[src/rtl/rally_judge_pkg.sv]
// Shared judge state and player types plus court geometry, also used by the
// physics and render blocks.
package rally_judge_pkg;

    typedef enum logic [2:0] {
        WAIT_SERVE,
        RALLY,
        AWARD,
        GAP,
        GAME_OVER
    } judge_state_t;

    typedef enum logic {
        P1 = 1'b0,
        P2 = 1'b1
    } player_t;

    localparam logic [11:0] NET_X       = 12'd320;
    localparam logic [11:0] GROUND_Y    = 12'd440;
    localparam logic [11:0] COURT_LEFT  = 12'd40;
    localparam logic [11:0] COURT_RIGHT = 12'd600;

    function automatic logic out_of_bounds(input logic [11:0] x);
        return (x < COURT_LEFT) || (x > COURT_RIGHT);
    endfunction

    // The net column itself belongs to player2's half.
    function automatic player_t landing_winner(input logic [11:0] x);
        return (x < NET_X) ? P2 : P1;
    endfunction

endpackage

[src/rtl/rally_judge_if.sv]
// Point-award handshake between the rally judge (master) and the score
// controller (slave).
interface rally_judge_if;

    logic player1_add_score;
    logic player2_add_score;
    logic player1_win;
    logic player2_win;

    modport master (
        output player1_add_score,
        output player2_add_score,
        input  player1_win,
        input  player2_win
    );

    modport slave (
        input  player1_add_score,
        input  player2_add_score,
        output player1_win,
        output player2_win
    );

endinterface

[src/rtl/rally_judge.sv]
// Rally judge: serves, watches the shuttle, and awards points through the
// score handshake. Optional rally timeout enabled by defining RALLY_TIMEOUT_EN.
module rally_judge
    import rally_judge_pkg::*;
#(
    parameter int unsigned AWARD_CYCLES = 4,
    parameter int unsigned GAP_CYCLES   = 4
`ifdef RALLY_TIMEOUT_EN
    ,
    parameter int unsigned TIMEOUT_FRAMES = 1800
`endif
) (
    input  logic          clk,
    input  logic          rst_n,
    input  logic          serve_btn,
    input  logic          ball_valid,
    input  logic [11:0]   ball_x,
    input  logic [11:0]   ball_y,
    input  logic          hit_p1,
    input  logic          hit_p2,
    rally_judge_if.master score,
    output logic          serve_start,
    output logic          server,
    output logic          rally_active
);

    localparam int unsigned HOLD_MAX = (AWARD_CYCLES > GAP_CYCLES) ? AWARD_CYCLES : GAP_CYCLES;
    localparam int unsigned CNT_W    = (HOLD_MAX > 1) ? $clog2(HOLD_MAX) : 1;
    localparam logic [CNT_W-1:0] AWARD_LOAD = CNT_W'(AWARD_CYCLES - 1);
    localparam logic [CNT_W-1:0] GAP_LOAD   = CNT_W'(GAP_CYCLES - 1);

    judge_state_t     state;
    logic [CNT_W-1:0] cnt;
    logic             btn_q;
    player_t          last_hitter;
    player_t          server_q;
    logic             add_p1;
    logic             add_p2;

    logic             ball_out;
    logic             ball_landed;
    logic             decide;
    player_t          winner;

`ifdef RALLY_TIMEOUT_EN
    localparam logic [11:0] TIMEOUT_LAST = 12'(TIMEOUT_FRAMES - 1);
    logic [11:0] frame_cnt;
`endif

    assign score.player1_add_score = add_p1;
    assign score.player2_add_score = add_p2;
    assign server                  = server_q;

    // Out-of-bounds outranks landing when a sample is both.
    always_comb begin
        ball_out    = out_of_bounds(ball_x);
        ball_landed = (ball_y >= GROUND_Y);
        decide      = ball_valid && (ball_out || ball_landed);
        winner      = ball_out ? player_t'(~last_hitter) : landing_winner(ball_x);
    end

    always_ff @(posedge clk or negedge rst_n) begin
        if (!rst_n) begin
            state        <= WAIT_SERVE;
            cnt          <= '0;
            btn_q        <= 1'b0;
            last_hitter  <= P1;
            server_q     <= P1;
            add_p1       <= 1'b0;
            add_p2       <= 1'b0;
            serve_start  <= 1'b0;
            rally_active <= 1'b0;
`ifdef RALLY_TIMEOUT_EN
            frame_cnt    <= '0;
`endif
        end else begin
            btn_q       <= serve_btn;
            serve_start <= 1'b0;
            if (score.player1_win || score.player2_win) begin
                state        <= GAME_OVER;
                add_p1       <= 1'b0;
                add_p2       <= 1'b0;
                rally_active <= 1'b0;
                server_q     <= P1;
            end else begin
                unique case (state)
                    WAIT_SERVE: begin
                        if (serve_btn && !btn_q) begin
                            serve_start  <= 1'b1;
                            rally_active <= 1'b1;
                            last_hitter  <= server_q;
                            state        <= RALLY;
`ifdef RALLY_TIMEOUT_EN
                            frame_cnt    <= '0;
`endif
                        end
                    end
                    RALLY: begin
                        if (decide) begin
                            state        <= AWARD;
                            rally_active <= 1'b0;
                            server_q     <= winner;
                            add_p1       <= (winner == P1);
                            add_p2       <= (winner == P2);
                            cnt          <= AWARD_LOAD;
`ifdef RALLY_TIMEOUT_EN
                        end else if (ball_valid && (frame_cnt == TIMEOUT_LAST)) begin
                            state        <= GAP;
                            rally_active <= 1'b0;
                            cnt          <= GAP_LOAD;
`endif
                        end else begin
`ifdef RALLY_TIMEOUT_EN
                            if (ball_valid) begin
                                frame_cnt <= frame_cnt + 12'd1;
                            end
`endif
                            if (hit_p1 && !hit_p2) begin
                                last_hitter <= P1;
                            end else if (hit_p2 && !hit_p1) begin
                                last_hitter <= P2;
                            end
                        end
                    end
                    AWARD: begin
                        if (cnt == '0) begin
                            add_p1 <= 1'b0;
                            add_p2 <= 1'b0;
                            cnt    <= GAP_LOAD;
                            state  <= GAP;
                        end else begin
                            cnt <= cnt - CNT_W'(1);
                        end
                    end
                    GAP: begin
                        if (cnt == '0) begin
                            state <= WAIT_SERVE;
                        end else begin
                            cnt <= cnt - CNT_W'(1);
                        end
                    end
                    GAME_OVER: begin
                    end
                    default: begin
                        state <= WAIT_SERVE;
                    end
                endcase
            end
        end
    end

endmodule

[src/flat_wrapper.sv]
// flat-port wrapper written by rule: the top's interface ports become plain ports
module rally_judge_flat import rally_judge_pkg::*;
#(
    parameter int unsigned AWARD_CYCLES = 4,
    parameter int unsigned GAP_CYCLES   = 4

)
  (clk, rst_n, serve_btn, ball_valid, ball_x, ball_y, hit_p1, hit_p2, serve_start, server, rally_active, score_player1_add_score, score_player2_add_score, score_player1_win, score_player2_win);
  rally_judge_if score_i ();
  input  logic clk;
  input  logic rst_n;
  input  logic serve_btn;
  input  logic ball_valid;
  input  logic [11:0] ball_x;
  input  logic [11:0] ball_y;
  input  logic hit_p1;
  input  logic hit_p2;
  output logic serve_start;
  output logic server;
  output logic rally_active;
  output wire logic [$bits(score_i.player1_add_score)-1:0] score_player1_add_score;
  output wire logic [$bits(score_i.player2_add_score)-1:0] score_player2_add_score;
  input wire logic [$bits(score_i.player1_win)-1:0] score_player1_win;
  input wire logic [$bits(score_i.player2_win)-1:0] score_player2_win;
  assign score_player1_add_score = score_i.player1_add_score;
  assign score_player2_add_score = score_i.player2_add_score;
  assign score_i.player1_win = score_player1_win;
  assign score_i.player2_win = score_player2_win;
  rally_judge #(.AWARD_CYCLES(AWARD_CYCLES), .GAP_CYCLES(GAP_CYCLES)) u_core (.clk(clk), .rst_n(rst_n), .serve_btn(serve_btn), .ball_valid(ball_valid), .ball_x(ball_x), .ball_y(ball_y), .hit_p1(hit_p1), .hit_p2(hit_p2), .score(score_i), .serve_start(serve_start), .server(server), .rally_active(rally_active));
endmodule
[config.mk]
export PLATFORM = ihp-sg13g2
export DESIGN_NAME = rally_judge_flat
export DESIGN_NICKNAME = d
export VERILOG_FILES = /design/src/rtl/rally_judge_pkg.sv /design/src/rtl/rally_judge_if.sv /design/src/rtl/rally_judge.sv /design/src/flat_wrapper.sv
export SDC_FILE = /design/constraint.sdc
export NUM_CORES = 1
export LEC_CHECK = 0
export BUFFER_PORTS_ARGS = -buffer_cell sg13g2_buf_2
export CAP_MARGIN = 20
export CORE_UTILIZATION = 25
export DETAILED_ROUTE_END_ITERATION = 10
export RECOVER_POWER = 25
export SYNTH_ARGS = -nofsm -noshare
export SYNTH_HDL_FRONTEND = slang
export SYNTH_SLANG_ARGS = --single-unit
[constraint.sdc]
create_clock -name clk -period 1.1 [get_ports clk]
set_input_delay 0.11 -clock clk [delete_from_list [all_inputs] [get_ports clk]]
set_output_delay 0.11 -clock clk [all_outputs]
set_load 0.02 [all_outputs]
# Word-level counts from Yosys, hierarchy flattened
# Index checks and enable logic that the tools add are counted.
op_classes:
  mux: 33
  n_eq_ne: 14
  n_addsub: 1
  n_lt_le_gt_ge: 4
  bitwise: 3
  n_reduce_logical: 24
op_table:
  columns: ["cell", "count"]
  rows:
  - ["1-bit 2-to-1 mux", 19]
  - ["3-bit 2-to-1 mux", 5]
  - ["3-bit by 1-bit inequality test with 1-bit output, second input constant", 5]
  - ["3-bit one-hot mux with 5 select lines", 1]
  - ["12-bit by 9-bit >= comparator with 1-bit output, second input constant", 1]
  - ["12-bit by 10-bit greater-than comparator with 1-bit output, second input constant", 1]
  - ["12-bit by 6-bit < comparator with 1-bit output, second input constant", 1]
  - ["12-bit by 9-bit < comparator with 1-bit output, second input constant", 1]
  - ["5-bit AND reduction", 2]
  - ["3-bit nonzero test", 3]
  - ["1-bit one-hot mux with 2 select lines", 4]
  - ["3-bit by 2-bit equality test with 1-bit output, second input constant", 2]
  - ["2-bit 2-to-1 mux", 3]
  - ["2-bit by 1-bit inequality test with 1-bit output, second input constant", 3]
  - ["2-bit one-hot mux with 3 select lines", 1]
  - ["3-bit AND reduction", 2]
  - ["2-bit nonzero test", 3]
  - ["1-bit logical AND", 4]
  - ["2-bit inequality test, second input constant", 2]
  - ["4-bit AND reduction", 1]
  - ["3-bit by 1-bit equality test with 1-bit output, second input constant", 1]
  - ["3-bit equality test, second input constant", 1]
  - ["1-bit zero test", 3]
  - ["3-bit zero test", 1]
  - ["5 further kinds", 9]
word_totals:
  reg_bits: 12
  elab_cells: 88
  input_bits: 32

# Longest topological paths before layout
# Gate-level depths: netlist of the first run.
depth:
  ltp_word: 7
  ltp_mapped: 7

# Worst setup path after synthesis of the first run
# OpenSTA, ideal clock, no wires.
synth_path:
  path_type: "register -> register"
  start: "reg u_core.state[2]"
  end: "reg u_core.cnt[1]"
  setup_time_ns: 0.127
  path_stages_with_launch: 8
  setup_slack_ns: 0.022
  arrival_time_ns: 0.951
  n_path_buf: 1
  cell_sequence: "dfrbpq_1 -> buf_8 -> or3_1 -> nor2_2 -> and2_1 -> a22oi_1 -> a221oi_1 -> a22oi_1"
synth_between:
  elab_chain_len: 3
  word_cells_on_any_way: 8
  classes_between: "eq/ne: 5; mux: 1; reduce/logical: 2"
synth_rtl:
  columns: ["element", "line_no", "source"]
  rows:
  - ["from (decl)", "rally_judge.sv:32", "judge_state_t state;"]
  - ["from (signal assigned)", "rally_judge.sv:64", "state <= WAIT_SERVE;"]
  - ["from (signal assigned)", "rally_judge.sv:80", "state <= GAME_OVER;"]
  - ["from (signal assigned)", "rally_judge.sv:92", "state <= RALLY;"]
  - ["3-bit by 2-bit equality test with 1-bit output / 3-bit by 1-bit equality test with 1-bit output (equally long branches)", "rally_judge.sv:86", "unique case (state)"]
  - ["2-bit inequality test (no source line) (tied with other cells)", null, null]
  - ["4-bit AND reduction (no source line)", null, null]
  - ["to (signal assigned)", "rally_judge.sv:132", "cnt <= cnt - CNT_W'(1);"]
  - ["to (signal assigned)", "rally_judge.sv:139", "cnt <= cnt - CNT_W'(1);"]
  - ["to (decl)", "rally_judge.sv:33", "logic [CNT_W-1:0] cnt;"]
# Parallel ways exist; a longest one is shown, timed or not.
# A chain may end at the register's enable or synchronous reset.

# Final worst setup path of the first run
layout_path:
  start: "reg u_core.state[0]"
  end: "reg u_core.cnt[1]"
# The elaborated chain is that of the path after synthesis.

==> reports/results.tsv, run 1 <==
metric	value	unit
status	complete, but fails checks	
failing checks	setup timing	
slew margin rel.	91.0	%
Fmax	890	MHz
Pins Over Slew Limit	0	
Avg WL per Cell	23.7	microns
Max Cap Viol	0	
largest net degree at the start of global routing	9	
clock share of power	21.2	%
vias per std cell	5.95	
pre-CTS WS	-98.2	ps
part of the power in combinational logic	12.8	%
Top FF cell, synth	dfrbpq_1	
type of the most critical hold path	in2reg	
Area after DPL	0.00191	sq mm
critical path capture point type	register	
DPL Wire Length	3.24	mm
DRT Metal2 WL	2.22	mm
Metal4 WL	93	microns
PortBufs	33	
Final ANT Viol Nets	0	
top cells by count, synth	dfrbpq_1, nor2_1, o21ai_1	
area leader, netlist	dfrbpq_1	
Setup-failing EPs final	1	
post-layout min period	1120	ps
Power Density	456	mW/mm^2
critical path class	reg2reg	
post-route cell area	0.00202	sq mm
Switching Power	0.158	mW
vias in the first global route	979	
Die X	112	microns
Syn. warnings	1	
Max stage delay cell, worst path	dfrbpq_2	
placement row count	20	
maximum vdd drop	4.76	mV
# DRC	0	
syn nets	136	
Mapped Cells	104	
critical path data required time	1150	ps
Seq. cell area	593	sq um
Metal4 Use GR	0	%
synthesized area per cell	14.4	sq um
Metal3 Resource Use GR	6.73	%
GPL Wtd Cong	0.543	
P&R area growth vs syn	35.0	%
CTS root buffer	buf_4	
area occupied by multi-input gates	849	sq um
Starting DRT DRC Count	105	
Worst setup SP type	register	
period utilization	102	%
Clock Latency Late Sink	170	ps
total global-route track usage	4.35	%
Ports	37	
fin worst setup slack	-23.4	ps
grt ovf	0	
clk buf depth	2	
first-pass GRT wire length	6.08	mm
Yosys reg bits	12	
busiest grt layer	Metal2	
register area share after synthesis	39.4	%
switching share of power	17.1	%
Metal3 routed WL	1.60	mm
antenna violations before repair	0	
Tap Cells	0	
actual slew at the worst max-slew pin	224	ps
Flop pwr share	66.0	%
vias	981	
DRT Pass-1 Iters	4	
Core ar.	0.00581	sq mm
layout cell share with drive strength beyond 1	26.7	%
RSZ-0062 raised after global routing	yes	
full die area	0.0126	sq mm
antenna cells	0	
Die Y-Extent	112	microns
CP max stage delay	220	ps
Cell Chain, Critical Path	buf_2 -> nor2_1 -> o21ai_1 -> o21ai_1 -> a22oi_1 -> a221oi_1 -> a22oi_1	
CP Max Fanout	7	
top post-synthesis cells by area	dfrbpq_1, o21ai_1, nor2_1	
layout net count	199	
grt Metal2 use	11.2	%
Final Total Pwr	0.920	mW
internal power	0.762	mW
worst path arrival time	1170	ps
post-synth cell types	26	
CTS tree	built	
Worst Clk Skew	3.77	ps
Cell Area, Synth	0.00149	sq mm
final wirelength	3.91	mm
cts bufs inserted	3	
leakage	244	nW
max-fanout violation count	0	
top-area cell type share of the netlist area	39.4	%
Initial Utilization	25.7	%
H-tree depth	1	
fill count	391	
CTS sink count	12	
clk slew on worst S/H paths	50	ps
post-placement cell count	156	
fin cells	165	
final hold vios	0	
[per-layer routing]
layer	part of all wire [%]	vias up
Metal1	-	504
Metal2	57	458
Metal4	2.4	0
Metal3	41	19
Metal5	0	-
[flip-flops by register name, summed over array words and instances, names as in the netlist]
register                        flops
u_core.btn_q                        1
u_core.cnt                          2
u_core.last_hitter                  1
u_core.rally_active                 1
u_core.score.player1_add_score      1
u_core.score.player2_add_score      1
u_core.serve_start                  1
u_core.server                       1
u_core.state                        3
[cell type report]
cell class,instances,area share (%)
inverters,5,1.35
clock buffers,3,2.16
repair buffers,61,24.9
flip-flops and latches,12,29.4
multi-input cells,84,42.1
[power by group through the flow]
stage / logic, mW / clock network [mW] / registers [mW]
3_5_place_dp: 0.113 / 0 / 0.614
3_3_place_gp: 0.109 / 0 / 0.614
5_1_grt: 0.130 / 0.214 / 0.609
6_report: 0.117 / 0.195 / 0.608
4_1_cts: 0.115 / 0.200 / 0.607
2_1_floorplan: 0.0435 / 0 / 0.616
[worst paths after layout]
| path | startpoint | end | slack, ps | cells after the start |
|---|---|---|---|---|
| max | u_core.state[0] | u_core.cnt[1] | -20 | 7 |
| min | serve_btn | u_core.btn_q | 30 | 1 |
| max reg2reg | u_core.state[0] | u_core.cnt[1] | -20 | 7 |
| min reg2reg | u_core.score.player1_add_score | u_core.score.player1_add_score | 300 | 2 |
| max in group asynchronous | rst_n | u_core.state[0] | 600 | 2 |
| min in group asynchronous | rst_n | u_core.cnt[0] | 210 | 1 |
[layout by cell type, fill, tap and decap left out, drive strengths merged, types with 3 or more instances in the layout]
cell | Yosys | layout
a21oi | 6 | 6
o21ai | 10 | 10
inv | 5 | 5
nor2 | 13 | 13
or3 | 5 | 5
or2 | 6 | 6
nand4 | 4 | 4
buf | 3 | 64
dfrbpq | 12 | 12
nand2 | 6 | 6
nand2b | 6 | 6
nor4 | 4 | 4
a22oi | 3 | 3
a21o | 6 | 6
[critical path, delay by kind of cell (launching register included)]
| family | cells | cell delay, ps |
|---|---|---|
| AOI/OAI and AO/OA | 5 | 600 |
| DFF | 1 | 220 |
| buffers and inverters | 1 | 90 |
| and+or+nand+nor | 1 | 90 |
[what timing repair did]
| action | 4_1_cts | 5_1_grt |
|---|---|---|
| setup endpoints to repair | 3 | 5 |
| pin swaps | 1 | 6 |
| setup buffers | 1 | 6 |
| hold buffers | 0 | 0 |
| gates resized for setup | 2 | 5 |
[logic make-up (layout without fill, tap and decap cells)]
group	after synthesis	in the layout	share of synthesized area, %
xor gates and xnor gates	1	1	0.972
muxes	2	2	2.43
buffers and inverters	8	69	4.62
AOI/OAI and AO/OA	27	27	18.9
DFF	12	12	39.4
and+or+nand+nor	54	54	33.7
[per-stage QoR]
step | utilization [%] | setup TNS, ps | hold WS, ps
6_report | 34.7 | -23.4 | 31.2
2_1_floorplan | - | 0 | 142
5_1_grt | 34.7 | -164 | 23.7
3_5_place_dp | 32.9 | -318 | 209
3_3_place_gp | 32.9 | -147 | 210
4_1_cts | 33.9 | 0 | 27.1
Note: power is estimated with default switching activity, not from simulation.
==> inputs of run 2 (changes only) <==
--- a/config.mk
+++ b/config.mk
@@ -9,7 +9,6 @@
 export CAP_MARGIN = 20
 export CORE_UTILIZATION = 25
 export DETAILED_ROUTE_END_ITERATION = 10
-export RECOVER_POWER = 25
 export SYNTH_ARGS = -nofsm -noshare
 export SYNTH_HDL_FRONTEND = slang
 export SYNTH_SLANG_ARGS = --single-unit
==> reports/results.tsv, run 2 (synthesis gave the netlist of run 1 again) <==
metric	value	unit
Ports	37	
status	complete, but fails checks	
cts bufs inserted	3	
Worst Clk Skew	3.25	ps
hold_ws	30.4	ps
critical path capture point type	register	
fin worst setup slack	-18.5	ps
Starting DRT DRC Count	101	
final hold vios	0	
layout cell share with drive strength beyond 1	27.9	%
CTS tree	built	
CTS root buffer	buf_4	
Die X	112	microns
Avg WL per Cell	23.7	microns
H-tree depth	1	
Initial Utilization	25.7	%
Post-CTS Hold Fix Bufs	0	
placement row count	20	
vias in the first global route	979	
Clock Latency Late Sink	170	ps
biggest regs	u_core.state: 3 flops, u_core.cnt: 2 flops	
max reg flops	3	
most common cell after layout, fill and taps aside	buf_2	
post-route cell area	0.00202	sq mm
# DRC	0	
critical path data required time	1150	ps
max-fanout violation count	0	
Final ANT Viol Nets	0	
Die Y-Extent	112	microns
worst path arrival time	1170	ps
CP Max Fanout	7	
critical path class	reg2reg	
actual slew at the worst max-slew pin	226	ps
most frequent cells in the layout	buf_2, buf_1, nor2_1, o21ai_1, dfrbpq_1	
GPL Wtd Cong	0.543	
vias per std cell	5.92	
post-layout min period	1120	ps
leakage	244	nW
layout net count	199	
full die area	0.0126	sq mm
vias	976	
DRT Pass-1 Iters	4	
failing checks	setup timing	
clk slew on worst S/H paths	50	ps
antenna violations before repair	0	
Top reg by flops	u_core.state	
Power Density	456	mW/mm^2
pre-CTS WS	-98.2	ps
clk buf depth	2	
slew margin rel.	91.0	%
Pins Over Slew Limit	0	
Final Total Pwr	0.921	mW
Fmax	894	MHz
period utilization	102	%
grt ovf	0	
antenna cells	0	
Core ar.	0.00581	sq mm
RSZ-0062 raised after global routing	yes	
Max Cap Viol	0	
type of the most critical hold path	in2reg	
first-pass GRT wire length	6.08	mm
largest net degree at the start of global routing	9	
Tap Cells	0	
CTS sink count	12	
maximum vdd drop	4.75	mV
final wirelength	3.91	mm
total global-route track usage	4.35	%
Setup-failing EPs final	1	
Area after DPL	0.00191	sq mm
PortBufs	33	
DPL Wire Length	3.24	mm
Worst setup SP type	register	
P&R area growth vs syn	35.2	%
## run 2: through the flow
stage	TNS [ps]	utilization, %	cells
3_3_place_gp	-147	32.9	156
3_5_place_dp	-318	32.9	156
5_1_grt	-164	34.8	165
4_1_cts	0	33.9	160
6_report	-18.5	34.8	165
2_1_floorplan	0	-	104
## run 2: where the power goes
group          switching, mW  internal [mW]
registers            0.00698          0.601
clock network         0.0942          0.100
logic                 0.0562         0.0619
total                  0.157          0.763
## run 2: area by class of cell
type                            instances  area (sq um)
Fill cell                             390          3790
Multi-Input combinational cell         84           849
Sequential cell                        12           593
Timing Repair Buffer                   61           506
Clock buffer                            3          43.5
Inverter                                5          27.2
## run 2: worst paths after layout
kind / slack (ps) / start / cells past startpoint / to
max: -20 / u_core.state[0] / 7 / u_core.cnt[1]
min: 30 / serve_btn / 1 / u_core.btn_q
max reg2reg: -20 / u_core.state[0] / 7 / u_core.cnt[1]
min reg2reg: 300 / u_core.score.player1_add_score / 2 / u_core.score.player1_add_score
max in group asynchronous: 660 / rst_n / 2 / u_core.state[0]
min in group asynchronous: 150 / rst_n / 1 / u_core.cnt[0]
## run 2: repair_timing
action	in CTS	in global routing
pin swaps	1	6
setup buffers	1	6
setup endpoints to repair	3	5
gates resized for setup	2	5
## run 2: metal layers
| layer | up-vias | wire length, microns | global-route usage [%] |
|---|---|---|---|
| Metal2 | 450 | 2220 | 11.2 |
| Metal3 | 21 | 1600 | 6.73 |
| Metal5 | - | 0 | 0 |
| Metal4 | 0 | 94 | 0 |
| Metal1 | 505 | - | - |
## run 2: worst max-delay path, cell delays in order (launching register included)
cell,delay [ps]
dfrbpq_2,220
buf_2,90
nor2_1,90
o21ai_1,80
o21ai_1,60
a22oi_1,160
a221oi_1,190
a22oi_1,110
==> inputs of run 3 (changes only) <==
==> constraint.sdc (replaced) <==
create_clock -name clk -period 1.08 [get_ports clk]
set_input_delay 0.108 -clock clk [delete_from_list [all_inputs] [get_ports clk]]
set_output_delay 0.108 -clock clk [all_outputs]
set_load 0.02 [all_outputs]
==> reports/results.tsv, run 3 (synthesis gave the netlist of run 1 again) <==
metric	value	unit
# DRC	0	
antenna cells	0	
DRT Pass-1 Iters	4	
largest net degree at the start of global routing	9	
fill count	391	
Hold Startpoint	serve_btn	
Pins Over Slew Limit	0	
full die area	0.0126	sq mm
H-tree depth	1	
clk buf depth	2	
internal power	0.777	mW
Starting DRT DRC Count	70	
final hold vios	0	
Top Family by Delay on Critical Path	compound AO/OA/AOI/OAI gates	
DPL Wire Length	3.25	mm
worst path arrival time	1190	ps
critical path class	reg2reg	
Max stage delay cell, worst path	dfrbpq_2	
Initial Utilization	25.7	%
Finished Core Util	35.4	%
Switching Power	0.159	mW
placement row count	20	
Cell Chain, Critical Path	buf_1 -> nand2b_1 -> nor2_2 -> and2_1 -> a22oi_1 -> a221oi_1 -> a22oi_1	
post-placement cell count	157	
post-route cell area	0.00205	sq mm
critical path capture point type	register	
post-layout min period	1140	ps
PortBufs	33	
grt ovf	0	
Max Cap Viol	0	
leakage	242	nW
layout net count	200	
critical path data required time	1130	ps
pre-CTS WS	-116	ps
final wirelength	3.93	mm
setup tns final	-248	ps
first-pass GRT wire length	5.98	mm
part of the power in combinational logic	12.8	%
type of the most critical hold path	in2reg	
Die Y-Extent	112	microns
failing checks	setup timing	
fin cells	166	
Buf+Inv Stages, Crit Path	1	
clk slew on worst S/H paths	50	ps
Die X	112	microns
vias in the first global route	951	
Worst Setup SP	u_core.state[0]	
Setup-failing EPs final	6	
actual slew at the worst max-slew pin	220	ps
maximum vdd drop	3.19	mV
Final ANT Viol Nets	0	
CP max stage delay	220	ps
most common cell after layout, fill and taps aside	buf_2	
Flop pwr share	66.2	%
Power Density	456	mW/mm^2
GPL Wtd Cong	0.542	
Avg WL per Cell	23.7	microns
clock share of power	21.1	%
period utilization	106	%
status	complete, but fails checks	
RSZ-0062 raised after global routing	yes	
fin worst setup slack	-61.5	ps
layout cell share with drive strength beyond 1	29.5	%
max reg flops	3	
CTS tree	built	
switching share of power	17.0	%
antenna violations before repair	0	
CTS sink count	12	
P&R area growth vs syn	37.5	%
slew margin rel.	91.2	%
Core ar.	0.00581	sq mm
max-fanout violation count	0	
vias	975	
Clock Latency Late Sink	170	ps
Worst Clk Skew	7.37	ps
Area after DPL	0.00192	sq mm
Worst setup SP type	register	
most used cell, CP	a22oi_1	
Top reg by flops	u_core.state	
Post-CTS Hold Fix Bufs	0	
cts bufs inserted	3	
CP Max Fanout	6	
Tap Cells	0	
total global-route track usage	4.32	%
vias per std cell	5.87	
Fmax	876	MHz
Ports	37	
RR Startpoint	u_core.state[0]	
CTS root buffer	buf_4	
most frequent cells in the layout	buf_2, buf_1, nor2_1, o21ai_1, dfrbpq_1	
biggest regs	u_core.state: 3 flops, u_core.cnt: 2 flops	
## run 3: repair_timing
action                                  4_1_cts  5_1_grt
setup buffers                                 4        3
endpoints found under the setup margin        4        8
gates resized for setup                       3        8
pin swaps                                     3       10
## run 3: worst paths after layout
path	to	slack, ps	cells past startpoint
max	u_core.cnt[1]	-60	7
min	u_core.btn_q	30	1
max reg2reg	u_core.cnt[1]	-60	7
min reg2reg	u_core.score.player1_add_score	290	2
max in group asynchronous	u_core.state[1]	640	2
min in group asynchronous	u_core.cnt[0]	140	1
## run 3: layout make-up
class / count / area (sq um) / area share, %
Clock buffer: 3 / 43.5 / 2.12
Sequential cell: 12 / 593 / 28.9
Inverter: 5 / 27.2 / 1.33
Multi-Input combinational cell: 84 / 867 / 42.2
Timing Repair Buffer: 62 / 523 / 25.4
## run 3: power groups by stage
stage / Combinational (mW) / Sequential [mW] / Clock [mW]
final: 0.119 / 0.619 / 0.197
after global routing: 0.131 / 0.620 / 0.222
after CTS: 0.116 / 0.618 / 0.203
after detailed placement: 0.116 / 0.625 / 0
after global placement: 0.111 / 0.625 / 0
after floorplan: 0.0443 / 0.627 / 0
## run 3: per-layer routing
metal   part of all wire [%]  up-vias  GRT usage [%]  routed length, microns
Metal1                     -      508              -                       -
Metal2                    55      433           11.2                    2170
Metal3                    41       34           6.65                    1590
Metal4                   4.0        0              0                     157
Metal5                     0        -              0                       0
## run 3: per-stage QoR
| step | hold WS (ps) | power [mW] |
|---|---|---|
| 6_report | 32.0 | 0.936 |
| 2_1_floorplan | 140 | 0.672 |
| 4_1_cts | 28.8 | 0.938 |
| 3_3_place_gp | 208 | 0.736 |
| 3_5_place_dp | 209 | 0.741 |
| 5_1_grt | 23.2 | 0.974 |
